**config.mk**
```make
export PLATFORM = ihp-sg13g2
export DESIGN_NAME = entry_wise_mean
export DESIGN_NICKNAME = d
export VERILOG_FILES = /design/src/rtl/entry_wise_mean.sv
export SDC_FILE = /design/constraint.sdc
export NUM_CORES = 1
export LEC_CHECK = 0
export ABC_AREA = 1
export BUFFER_PORTS_ARGS = -buffer_cell sg13g2_buf_2
export CORE_AREA = 20 20 193 213
export CTS_BUF_LIST = sg13g2_buf_2 sg13g2_buf_4 sg13g2_buf_8
export CTS_CLUSTER_SIZE = 4
export DETAILED_ROUTE_END_ITERATION = 6
export DIE_AREA = 0 0 213 233
export PLACE_DENSITY = 0.95
export SLEW_MARGIN = 20
export SYNTH_ARGS = -nofsm -noshare
export SYNTH_HDL_FRONTEND = slang
export SYNTH_SLANG_ARGS = --single-unit
```
**constraint.sdc**
```tcl
create_clock -name clk -period 8.85 [get_ports clk]
set_clock_uncertainty 0.2 [all_clocks]
set_input_delay 1.3275 -clock clk [delete_from_list [all_inputs] [get_ports clk]]
set_output_delay 1.3275 -clock clk [all_outputs]
set_load 0.005 [all_outputs]
```
**src/rtl/entry_wise_mean.sv**
```systemverilog
// entry_wise_mean: five-lane iterative divide-by-5 producing saturated
// 12-bit floor(e_i / 5). Free-running 18-cycle frame:
// LOAD (capture) -> DIV (16 restoring shift-subtract steps) -> DONE (publish).
module entry_wise_mean (
  input  logic        clk,
  input  logic        rst,
  input  logic [15:0] e1,
  input  logic [15:0] e2,
  input  logic [15:0] e3,
  input  logic [15:0] e4,
  input  logic [15:0] e5,
  output logic [11:0] mean_e1,
  output logic [11:0] mean_e2,
  output logic [11:0] mean_e3,
  output logic [11:0] mean_e4,
  output logic [11:0] mean_e5,
  output logic        ready
);

  typedef enum logic [1:0] {LOAD, DIV, DONE} state_t;

  state_t      state;
  state_t      state_nxt;
  logic [3:0]  cnt;
  logic [15:0] e_in [5];
  logic [15:0] dvd  [5];
  logic [3:0]  rem  [5];
  logic [15:0] quo  [5];
  logic [11:0] mean [5];

  assign e_in[0] = e1;
  assign e_in[1] = e2;
  assign e_in[2] = e3;
  assign e_in[3] = e4;
  assign e_in[4] = e5;

  assign mean_e1 = mean[0];
  assign mean_e2 = mean[1];
  assign mean_e3 = mean[2];
  assign mean_e4 = mean[3];
  assign mean_e5 = mean[4];

  // One restoring step: shift in the next dividend bit, subtract 5 if it fits.
  // Returns {quotient_bit, new_remainder}. r[3] is never set because the
  // remainder stays below 5; folding it into the compare keeps the step total.
  function automatic logic [4:0] div_step(input logic [3:0] r, input logic b);
    logic [3:0] t;
    t = {r[2:0], b};
    if (r[3] || (t >= 4'd5))
      return {1'b1, t - 4'd5};
    else
      return {1'b0, t};
  endfunction

  // Clamp the 16-bit quotient into the 12-bit pixel range.
  function automatic logic [11:0] sat12(input logic [15:0] q);
    return (q >= 16'd4096) ? 12'hFFF : q[11:0];
  endfunction

  // State register.
  always_ff @(posedge clk or posedge rst) begin
    if (rst) state <= LOAD;
    else     state <= state_nxt;
  end

  // Next-state logic: LOAD -> DIV (16 cycles) -> DONE -> LOAD.
  always_comb begin
    state_nxt = state;
    case (state)
      LOAD:    state_nxt = DIV;
      DIV:     if (cnt == 4'd0) state_nxt = DONE;
      DONE:    state_nxt = LOAD;
      default: state_nxt = LOAD;
    endcase
  end

  // Datapath: capture, iterate MSB-first (quotient shifts in from the LSB), publish.
  always_ff @(posedge clk or posedge rst) begin
    if (rst) begin
      cnt   <= 4'd0;
      ready <= 1'b0;
      for (int i = 0; i < 5; i++) begin
        dvd[i]  <= '0;
        rem[i]  <= '0;
        quo[i]  <= '0;
        mean[i] <= '0;
      end
    end else begin
      ready <= (state == DONE);
      case (state)
        LOAD: begin
          cnt <= 4'd15;
          for (int i = 0; i < 5; i++) begin
            dvd[i] <= e_in[i];
            rem[i] <= '0;
            quo[i] <= '0;
          end
        end
        DIV: begin
          if (cnt != 4'd0) cnt <= cnt - 4'd1;
          for (int i = 0; i < 5; i++)
            {quo[i], rem[i]} <= {quo[i][14:0], div_step(rem[i], dvd[i][cnt])};
        end
        DONE: begin
          for (int i = 0; i < 5; i++)
            mean[i] <= sat12(quo[i]);
        end
        default: ;
      endcase
    end
  end

endmodule

```
; Word-level counts from Yosys, hierarchy flattened
; Index checks and enable logic that the tools add are counted.
[totals]
inputBits = 82
reg_bits = 247
n_memories = 0
elab_cells = 80
mem_bits_rw = 0
latch_bits = 0
romBits = 0
[classes]
bitwise = 0
eq_ne = 4
div_mod_pow = 0
mul = 0
order_cmp = 11
n_addsub = 6
reduce_logical = 10
mux = 26
shift = 0
[ops]
columns = cell, n
row1 = case mux 80 bit (2 select lines), 1
row2 = >= comparator 16 x 13 -> 1 bit (second input constant), 5
row3 = two-way mux 12 bit, 5
row4 = case mux 20 bit (2 select lines), 1
row5 = two-way mux 5 bit, 5
row6 = binary-select mux 1 bit (select 4 bit), 5
row7 = >= comparator 4 x 3 -> 1 bit (second input constant), 5
row8 = subtractor 4 x 3 -> 4 bit (second input constant), 5
row9 = case mux 4 bit (2 select lines), 1
row10 = logical OR 1 bit, 5
row11 = less-than comparator 4 x 5 -> 1 bit (second input constant), 1
row12 = two-way mux 1 bit, 5
row13 = logical NOT 4 bit, 1
row14 = two-way mux 4 bit, 1
row15 = != test 2 bit (second input constant), 2
row16 = case mux 2 bit (2 select lines), 1
row17 = nonzero test 4 bit, 1
row18 = subtractor 4 x 1 -> 4 bit (second input constant), 1
row19 = == test 2 x 1 -> 1 bit (second input constant), 1
row20 = == test 2 bit (second input constant), 1
row21 = logical NOT 2 bit, 1
row22 = two-way mux 2 bit, 1
row23 = AND reduction 2 bit, 1
row24 = nonzero test 2 bit, 1

; Logic depth before layout (Yosys ltp)
; Gate-level depths: netlist of the first run.
[depth]
word_depth = 6
depth_mapped = 17
ltp_nobuf = 16

; Least setup slack after synthesis of the first run
; Ideal clock, no wire load.
[synth_timing]
path_type = input -> register
from = in e4[3]
to = reg dvd[19] (netlist name)
t_required_ns = 8.528
path_slack_ns = 7.110
path_buffers = 0
arrival_ns = 1.418
stages = 1
setup_time_ns = 0.122
cell_sequence = mux2_1
[synth_rtl]
columns = item, line_no
row1 = "start, declared", 10  ; input logic [15:0] e4,
row2 = "end signal, assigned by index", 94  ; dvd[i] <= e_in[i];
row3 = "end, declared", 26  ; logic [15:0] dvd [5];
; No word-level cell between the ends.

==> results of run 1 <==
layout make-up:
cell class / count / area [um^2]
sequential: 247 / 12100
fill: 1316 / 9130
multi-input combinational: 668 / 6465
timing repair buffer: 262 / 2159
clock buffer: 81 / 1911
inverter: 157 / 889.1
clock inverter: 1 / 5.443
final timing paths:
path	slack, ns	to
worst max-delay path	5.53	quo[29]
worst min-delay path	0.08	quo[13]
worst max register to register	6.79	rem[7]
worst min register to register	0.08	quo[13]
max in group clk	6.69	mean_e1[0]
min in group asynchronous	1.18	dvd[25]
sequential cells by signal (all words and copies together), names as in the netlist:
register	flops
dvd	80
quo	80
rem	20
mean_e1	12
mean_e2	12
mean_e3	12
mean_e4	12
mean_e5	12
cnt	4
state	2
ready	1
through the flow:
step	cells	power [mW]
5_1_grt	1416	3.070
2_1_floorplan	1136	1.891
3_5_place_dp	1334	1.967
4_1_cts	1416	2.981
3_3_place_gp	1334	1.945
6_report	1416	2.975
metal layers:
metal	up-vias	part of all wire [%]	track usage, %	routed length (um)
Metal5	-	0.079	0	30
Metal1	4401	-	-	-
Metal3	287	42	15.10	15920
Metal2	3989	54	27.02	20580
Metal4	6	4.4	0.4714	1677
worst max-delay path, cell delays in order:
cell and delay (ns):
sg13g2_buf_2 0.06, sg13g2_inv_1 0.15, sg13g2_buf_1 0.21, sg13g2_buf_1 0.27, sg13g2_buf_1 0.22, sg13g2_buf_1 0.23
sg13g2_buf_1 0.27, sg13g2_buf_1 0.26, sg13g2_buf_1 0.26
cells in the final DEF (no fill, tap or decap), drive strengths merged:
master and n:
a21o 1, a21oi 77, a22oi 1, buf 343, dfrbpq 247, inv 158
mux2 65, nand2 230, nand2b 17, nand3 30, nand4 5, nor2 39
nor2b 9, nor3 63, o21ai 121, xnor2 8, xor2 2
cells by family (layout without fill, tap and decap cells):
| group | Yosys count | after routing |
|---|---|---|
| simple gates | 393 | 393 |
| flops | 247 | 247 |
| buf+inv | 221 | 501 |
| compound gates | 200 | 200 |
| mux | 65 | 65 |
| xor+xnor | 10 | 10 |
report_power, final:
group	switching (mW)	internal, mW
Clock	0.341	0.668
Combinational	0.138	0.110
Sequential	0.0672	1.65
==> reports/qor.json, run 1 <==
{
  "final.setup.worst_slack": {"value": 5.533, "unit": "ns"},
  "initial_drc_count": {"value": 528},
  "gpl.final_weighted_congestion": {"value": 0.5501},
  "finalHoldViolCount": {"value": 0},
  "synth_comb_area_leader": {"value": "simple AND/OR/NAND/NOR gates"},
  "cts_max_level": {"value": 4},
  "tritoncts_buffer_count": {"value": 79},
  "synth-compound-area-share": {"value": 9.000, "unit": "%"},
  "min_from": {"value": "quo[12]"},
  "placement.cell_area": {"value": 21610, "unit": "um^2"},
  "detail_route.wirelength": {"value": 38210, "unit": "um"},
  "tritoncts": {"value": "built"},
  "total_leakage_power": {"value": 767.9, "unit": "nW"},
  "route.antenna.remaining_nets": {"value": 0},
  "fraction_of_the_yosys_area_taken_by_sequential_cells": {"value": 59.49, "unit": "%"},
  "remaining_drc_errors": {"value": 0},
  "rsz0062_at_grt": {"value": "no"},
  "tightest_slew": {"value": 0.3218, "unit": "ns"},
  "grt_first_pass_wirelength": {"value": 59700, "unit": "um"},
  "syn-mean-instance-area": {"value": 17.91, "unit": "um^2"},
  "maximum_net_fanout_on_the_critical_path": {"value": 8},
  "finalSetupTns": {"value": 0, "unit": "ns"},
  "numPortBuffers": {"value": 142},
  "grtUsageTotal": {"value": 10.31, "unit": "%"},
  "number_of_antenna_violations_at_the_first_check_in_global_routing": {"value": 0},
  "violated_checks": {"value": "max-fanout violations"},
  "tapCellCount": {"value": 0},
  "r2r-start": {"value": "cnt[2]"},
  "row_count": {"value": 50},
  "achievable-frequency": {"value": 301.5, "unit": "MHz"},
  "final_worst_path_cycle_share": {"value": 37.48, "unit": "%"},
  "number_of_warning_messages_in_the_yosys_log": {"value": 1},
  "post_synth_num_cell_types": {"value": 29},
  "clock_period_minus_final_worst_setup_slack": {"value": 3.317, "unit": "ns"},
  "grt_start_max_net_pins": {"value": 17},
  "power.ir.vdd_worst": {"value": 4274, "unit": "uV"},
  "dp_hpwl": {"value": 27420, "unit": "um"},
  "num_io_pins": {"value": 143},
  "crit_type": {"value": "in -> async"},
  "max_cap_viol_count": {"value": 0},
  "cellPowerDensity": {"value": 126.4, "unit": "nW/um^2"},
  "fin_nets": {"value": 1497},
  "number_of_antenna_repair_diodes": {"value": 0},
  "cts.repair.resized": {"value": 0},
  "yosysTopAreaCellShare": {"value": 59.49, "unit": "%"},
  "worst_relative_slew_slack": {"value": 87.17, "unit": "%"},
  "fanout_violations": {"value": 1},
  "area_contributors_post_synth": {"value": "sg13g2_dfrbpq_1 59%, sg13g2_nand2_1 6.5%, sg13g2_mux2_1 5.8%"},
  "area_added_between_synthesis_and_finish": {"value": 15.67, "unit": "%"},
  "cts_hold_buf": {"value": 0},
  "timing.critical_path.required": {"value": 8.79, "unit": "ns"},
  "ys_ff_latch": {"value": 247},
  "synth_simple_gate_area_share": {"value": 16.27, "unit": "%"},
  "routed_wire_length_per_instance": {"value": 26.98, "unit": "um"},
  "cp-start-kind": {"value": "input port"},
  "core": {"value": 32660, "unit": "um^2"},
  "netlist.top_cell.by_area": {"value": "sg13g2_dfrbpq_1"},
  "hold_class": {"value": "reg -> reg"},
  "place_ws": {"value": 5.258, "unit": "ns"},
  "fin_util": {"value": 72.04, "unit": "%"},
  "via_count": {"value": 8683},
  "first_global_vias": {"value": 8680},
  "synth_mux_area_share": {"value": 5.798, "unit": "%"},
  "synth_common_cells": {"value": "247 x sg13g2_dfrbpq_1, 181 x sg13g2_nand2_1, 152 x sg13g2_inv_1, 121 x sg13g2_o21ai_1, 75 x sg13g2_a21oi_1"},
  "synth_top_flop_cell": {"value": "sg13g2_dfrbpq_1"},
  "cts_max_path_buffers": {"value": 3},
  "vias_per_cell": {"value": 6.132},
  "yosys.cell_count.top_type": {"value": "sg13g2_dfrbpq_1"},
  "design.die.area": {"value": 49630, "unit": "um^2"},
  "critPathArrivalTime": {"value": 3.25, "unit": "ns"},
  "clkLatencyLatePin": {"value": 0.33, "unit": "ns"},
  "r2r.worst_path.cells": {"value": 13},
  "postCtsSetupRepairBufs": {"value": 0},
  "netlist_instances": {"value": 1136},
  "endpoint_kind": {"value": "async pin"},
  "overflow": {"value": 0},
  "post_synth_instance_area": {"value": 20340, "unit": "um^2"},
  "postSynthNetCount": {"value": 1218},
  "floorplan.die.width": {"value": 213, "unit": "um"},
  "cts.sink_count": {"value": 247},
  "outcome": {"value": "finished with violations"},
  "finish.instance_area": {"value": 23530, "unit": "um^2"},
  "die_height": {"value": 233, "unit": "um"},
  "critPathLaunch": {"value": "rst"},
  "start_util": {"value": 62.28, "unit": "%"},
  "clock_tree.root_cell": {"value": "sg13g2_buf_8"},
  "synth-xor-area-share": {"value": 0.7136, "unit": "%"},
  "drive_gt1_share": {"value": 20.55, "unit": "%"},
  "drv_slew": {"value": 0},
  "hold_slack": {"value": 0.08140, "unit": "ns"},
  "firstDrtPassIters": {"value": 5},
  "holdPathStages": {"value": 2},
  "worst_setup_hold_path_clk_slew": {"value": 0.02, "unit": "ns"},
  "timing.final.setup_violations": {"value": 0}
}
Note: power is estimated with default switching activity, not from simulation.
==> run 2: changes to the inputs <==
--- a/config.mk
+++ b/config.mk
@@ -5,14 +5,14 @@
 export SDC_FILE = /design/constraint.sdc
 export NUM_CORES = 1
 export LEC_CHECK = 0
-export ABC_AREA = 1
+export ABC_AREA = 0
 export BUFFER_PORTS_ARGS = -buffer_cell sg13g2_buf_2
-export CORE_AREA = 20 20 193 213
+export CORE_AREA = 20 20 197 218
 export CTS_BUF_LIST = sg13g2_buf_2 sg13g2_buf_4 sg13g2_buf_8
 export CTS_CLUSTER_SIZE = 4
 export DETAILED_ROUTE_END_ITERATION = 6
-export DIE_AREA = 0 0 213 233
-export PLACE_DENSITY = 0.95
+export DIE_AREA = 0 0 217 238
+export PLACE_DENSITY = 0.91
 export SLEW_MARGIN = 20
 export SYNTH_ARGS = -nofsm -noshare
 export SYNTH_HDL_FRONTEND = slang
==> constraint.sdc (replaced) <==
create_clock -name clk -period 3.4 [get_ports clk]
set_clock_uncertainty 0.2 [all_clocks]
set_input_delay 0.51 -clock clk [delete_from_list [all_inputs] [get_ports clk]]
set_output_delay 0.51 -clock clk [all_outputs]
set_load 0.005 [all_outputs]
==> run 2 against run 1 <==
Net effect:
- cell count down 11%
- the flow still finishes with violations (max-fanout violations)
- non-clock buffer count up 3
- count of clock-buffer cells in the layout unchanged
- sequential power rose to 2.8 times the previous value
- register-to-register slack worse by 5.5 ns
- wire length down 2.1%
- worst setup slack worse by 4.2 ns
- cell area down 0.95%
- critical endpoint is now quo[0]
- utilization down 3.6 points
- first-iteration DRC count down 22%
- combinational power rose to 3.6 times the previous value
- global-route usage down 0.67 points
==> reports/qor.json, run 2 <==
{
  "mostFrequentLayoutCells": {"value": "247 x sg13g2_dfrbpq_1, 144 x sg13g2_buf_2, 132 x sg13g2_inv_1", "change": "was 247 x sg13g2_dfrbpq_1, 181 x sg13g2_nand2_1, 153 x sg13g2_inv_1"},
  "core": {"value": 34050, "unit": "um^2", "change": "was 32660 um^2"},
  "violated_checks": {"value": "max-fanout violations", "change": "unchanged"},
  "layout_top_registers": {"value": "dvd: 80 flops, quo: 80 flops, rem: 20 flops", "change": "unchanged"},
  "outcome": {"value": "finished with violations", "change": "unchanged"},
  "crit_type": {"value": "reg -> reg", "change": "was in -> async"},
  "cts.sink_count": {"value": 247, "change": "unchanged"},
  "tapCellCount": {"value": 0, "change": "unchanged"},
  "netlist_instances": {"value": 987, "change": "was 1136"},
  "start_util": {"value": 58.87, "unit": "%", "change": "was 62.28%"},
  "grt_first_pass_wirelength": {"value": 58830, "unit": "um", "change": "was 59700 um"},
  "post_synth_instance_area": {"value": 20050, "unit": "um^2", "change": "was 20340 um^2"},
  "firstDrtPassIters": {"value": 4, "change": "was 5"},
  "finish.instance_area": {"value": 23310, "unit": "um^2", "change": "was 23530 um^2"},
  "tritoncts_buffer_count": {"value": 79, "change": "unchanged"},
  "vias_per_cell": {"value": 6.529, "change": "was 6.132"},
  "achievable-frequency": {"value": 473.3, "unit": "MHz"},
  "route.antenna.remaining_nets": {"value": 0, "change": "unchanged"},
  "timing.final.setup_violations": {"value": 0, "change": "unchanged"},
  "slowest_cell_on_the_critical_path": {"value": "sg13g2_dfrbpq_1", "change": "was sg13g2_buf_1"},
  "hold_slack": {"value": 0.08849, "unit": "ns", "change": "was 0.08140 ns"},
  "area_added_between_synthesis_and_finish": {"value": 16.26, "unit": "%", "change": "was 15.67%"},
  "cts_max_path_buffers": {"value": 3, "change": "unchanged"},
  "cts_max_level": {"value": 4, "change": "unchanged"},
  "max_cap_viol_count": {"value": 0, "change": "unchanged"},
  "netlist.top_cell.by_area": {"value": "sg13g2_dfrbpq_1", "change": "unchanged"},
  "endpoint_kind": {"value": "register", "change": "was async pin"},
  "drive_gt1_share": {"value": 18.95, "unit": "%", "change": "was 20.55%"},
  "clkLatencyLatePin": {"value": 0.32, "unit": "ns", "change": "was 0.33 ns"},
  "holdPathStages": {"value": 2, "change": "unchanged"},
  "critPathMaxStageDelay": {"value": 0.31, "unit": "ns", "change": "was 0.27 ns"},
  "r2r-start": {"value": "cnt[2]", "change": "unchanged"},
  "fraction_of_the_yosys_area_taken_by_sequential_cells": {"value": 60.37, "unit": "%", "change": "was 59.49%"},
  "first_global_vias": {"value": 8394, "change": "was 8680"},
  "grtUsageTotal": {"value": 9.637, "unit": "%", "change": "was 10.31%"},
  "r2r_setup_slack": {"value": 1.29, "unit": "ns", "change": "was 6.79 ns"},
  "min_from": {"value": "quo[8]", "change": "was quo[12]"},
  "timing.critical_path.required": {"value": 3.39, "unit": "ns", "change": "was 8.79 ns"},
  "area_contributors_post_synth": {"value": "sg13g2_dfrbpq_1 60%, sg13g2_mux2_1 10%, sg13g2_o21ai_1 4.3%", "change": "was sg13g2_dfrbpq_1 59%, sg13g2_nand2_1 6.5%, sg13g2_mux2_1 5.8%"},
  "synth_comb_area_leader": {"value": "multiplexers", "change": "was simple AND/OR/NAND/NOR gates"},
  "final_common_cell": {"value": "sg13g2_dfrbpq_1", "change": "unchanged"},
  "critical_path.cell_chain": {"value": "buf_1 -> buf_1 -> buf_1 -> mux2_1 -> mux4_1 -> mux2_1 -> o21ai_1 -> nand3_1", "change": "was buf_2 -> inv_1 -> buf_1 -> buf_1 -> buf_1 -> buf_1 -> buf_1 -> buf_1 -> buf_1"},
  "numPlacedInstances": {"value": 1174, "change": "was 1334"},
  "die_height": {"value": 238, "unit": "um", "change": "was 233 um"},
  "synth_mux_area_share": {"value": 12.62, "unit": "%", "change": "was 5.798%"},
  "r2r.worst_path.cells": {"value": 8, "change": "was 13"},
  "power.ir.vdd_worst": {"value": 8802, "unit": "uV", "change": "was 4274 uV"},
  "synth-xor-area-share": {"value": 0, "unit": "%", "change": "was 0.7136%"},
  "hold_class": {"value": "reg -> reg", "change": "unchanged"},
  "fin_nets": {"value": 1337, "change": "was 1497"},
  "finalHoldViolCount": {"value": 0, "change": "unchanged"},
  "gpl.final_weighted_congestion": {"value": 0.5663, "change": "was 0.5501"},
  "final_worst_path_cycle_share": {"value": 62.14, "unit": "%"},
  "via_count": {"value": 8201, "change": "was 8683"},
  "routed_wire_length_per_instance": {"value": 29.77, "unit": "um", "change": "was 26.98 um"},
  "numPortBuffers": {"value": 142, "change": "unchanged"},
  "number_of_warning_messages_in_the_yosys_log": {"value": 1, "change": "unchanged"},
  "syn-mean-instance-area": {"value": 20.31, "unit": "um^2", "change": "was 17.91 um^2"},
  "yosys.cell_count.top_type": {"value": "sg13g2_dfrbpq_1", "change": "unchanged"},
  "holdPathEnd": {"value": "quo[9]", "change": "was quo[13]"},
  "worst_setup_hold_path_clk_slew": {"value": 0.02, "unit": "ns", "change": "about the same"},
  "tightest_slew": {"value": 0.3451, "unit": "ns", "change": "was 0.3218 ns"},
  "design_power_total": {"value": 8.263, "unit": "mW", "change": "was 2.975 mW"},
  "synth-compound-area-share": {"value": 9.609, "unit": "%", "change": "was 9.000%"},
  "drv_slew": {"value": 0, "change": "unchanged"},
  "maximum_net_fanout_on_the_critical_path": {"value": 8, "change": "unchanged"},
  "floorplan.die.width": {"value": 217, "unit": "um", "change": "was 213 um"},
  "cp-start-kind": {"value": "register", "change": "was input port"},
  "ys_ff_latch": {"value": 247, "change": "unchanged"},
  "postCtsSetupRepairBufs": {"value": 0, "change": "unchanged"},
  "yosysTopAreaCellShare": {"value": 60.37, "unit": "%", "change": "was 59.49%"},
  "synth_simple_gate_area_share": {"value": 9.577, "unit": "%", "change": "was 16.27%"},
  "number_of_antenna_violations_at_the_first_check_in_global_routing": {"value": 0, "change": "unchanged"},
  "dp_hpwl": {"value": 25970, "unit": "um", "change": "was 27420 um"},
  "worst_relative_slew_slack": {"value": 86.24, "unit": "%", "change": "was 87.17%"},
  "rsz0062_at_grt": {"value": "no", "change": "unchanged"},
  "critPathLaunch": {"value": "cnt[2]", "change": "was rst"},
  "synth_common_cells": {"value": "247 x sg13g2_dfrbpq_1, 132 x sg13g2_inv_1, 110 x sg13g2_mux2_1, 96 x sg13g2_o21ai_1, 72 x sg13g2_a22oi_1", "change": "was 247 x sg13g2_dfrbpq_1, 181 x sg13g2_nand2_1, 152 x sg13g2_inv_1, 121 x sg13g2_o21ai_1, 75 x sg13g2_a21oi_1"},
  "tritoncts": {"value": "built", "change": "unchanged"},
  "initial_drc_count": {"value": 410, "change": "was 528"},
  "fanout_violations": {"value": 1, "change": "unchanged"},
  "crit_path_frequent_cell": {"value": "sg13g2_buf_1", "change": "unchanged"},
  "detail_route.wirelength": {"value": 37390, "unit": "um", "change": "was 38210 um"},
  "cts.repair.resized": {"value": 0, "change": "unchanged"},
  "remaining_drc_errors": {"value": 0, "change": "unchanged"},
  "postSynthNetCount": {"value": 1069, "change": "was 1218"},
  "clock_tree.root_cell": {"value": "sg13g2_buf_8", "change": "unchanged"},
  "num_io_pins": {"value": 143, "change": "unchanged"},
  "cts_hold_buf": {"value": 0, "change": "unchanged"},
  "stdcell_count": {"value": 1256, "change": "was 1416"},
  "total_leakage_power": {"value": 874.6, "unit": "nW", "change": "was 767.9 nW"},
  "synth_top_flop_cell": {"value": "sg13g2_dfrbpq_1", "change": "unchanged"},
  "number_of_antenna_repair_diodes": {"value": 0, "change": "unchanged"},
  "clock_period_minus_final_worst_setup_slack": {"value": 2.113, "unit": "ns"},
  "overflow": {"value": 0, "change": "unchanged"},
  "cellPowerDensity": {"value": 354.5, "unit": "nW/um^2", "change": "was 126.4 nW/um^2"},
  "placement.cell_area": {"value": 21390, "unit": "um^2", "change": "was 21610 um^2"},
  "worst_r2r_endpoint": {"value": "quo[0]", "change": "was rem[7]"},
  "design.die.area": {"value": 51650, "unit": "um^2", "change": "was 49630 um^2"},
  "row_count": {"value": 51, "change": "was 50"},
  "critPathArrivalTime": {"value": 2.10, "unit": "ns", "change": "was 3.25 ns"},
  "post_synth_num_cell_types": {"value": 29, "change": "unchanged"},
  "finalSetupTns": {"value": 0, "unit": "ns", "change": "unchanged"},
  "grt_start_max_net_pins": {"value": 17, "change": "unchanged"}
}
-- run 2: changes by cell type in the layout (fill, tap and decap cells not counted), moves of 45 or more --
cell,change
sg13g2_nand2_2,-49
sg13g2_a21oi_1,-63
sg13g2_mux2_1,+45
sg13g2_a22oi_1,+71
sg13g2_nand2_1,-131
sg13g2_nor3_1,-50
-- run 2: report_power, final --
group          switching, mW  internal, mW  total [mW]
clock                  0.895          1.74        2.64
sequential             0.237          4.51        4.74
combinational          0.443         0.440       0.884
total                   1.58          6.69        8.26
-- run 2: through the flow --
stage | setup WS, ns | util (%)
after floorplan | 0.3685 | -
after global placement | 1.405 | 62.81
after detailed placement | 1.328 | 62.81
after CTS | 1.298 | 68.44
after global routing | 1.216 | 68.44
final | 1.287 | 68.44
-- run 2: layout make-up --
cell class                      count  area, um^2
Multi-Input combinational cell    529        6378
Fill cell                        1375       10750
Clock inverter                      1       5.443
Inverter                          133       727.6
Clock buffer                       81        1911
Timing Repair Buffer              265        2185
Sequential cell                   247       12100
-- run 2: kinds of logic after synthesis --
family	after synthesis
and+or+nand+nor	212
DFF	247
muxes	124
buffers and inverters	211
AOI/OAI and AO/OA	193
-- run 2: critical path, delay by kind of cell, from the launching register on --
kind            cells  cell delay, ns
simple gates        1            0.10
compound gates      1            0.15
buf+inv             3            0.59
mux                 3            0.62
flops               1            0.31
-- run 2: how the worst max path moves through the flow --
stage / slack, ns / endpoint / cells after the start
final: 1.29 / quo[0] / 8
after global routing: 1.22 / rem[2] / 9
after CTS: 1.30 / rem[0] / 8
after detailed placement: 1.33 / rem[0] / 8
after global placement: 1.41 / rem[0] / 9
after floorplan: 0.37 / cnt[0] / 1
-- run 2: metal layers --
metal / wire [um] / share of wire [%] / GRT usage, %
Metal2: 19630 / 52 / 24.36
Metal4: 1306 / 3.5 / 0.3049
Metal3: 16460 / 44 / 14.92
Metal5: 0 / 0 / 0
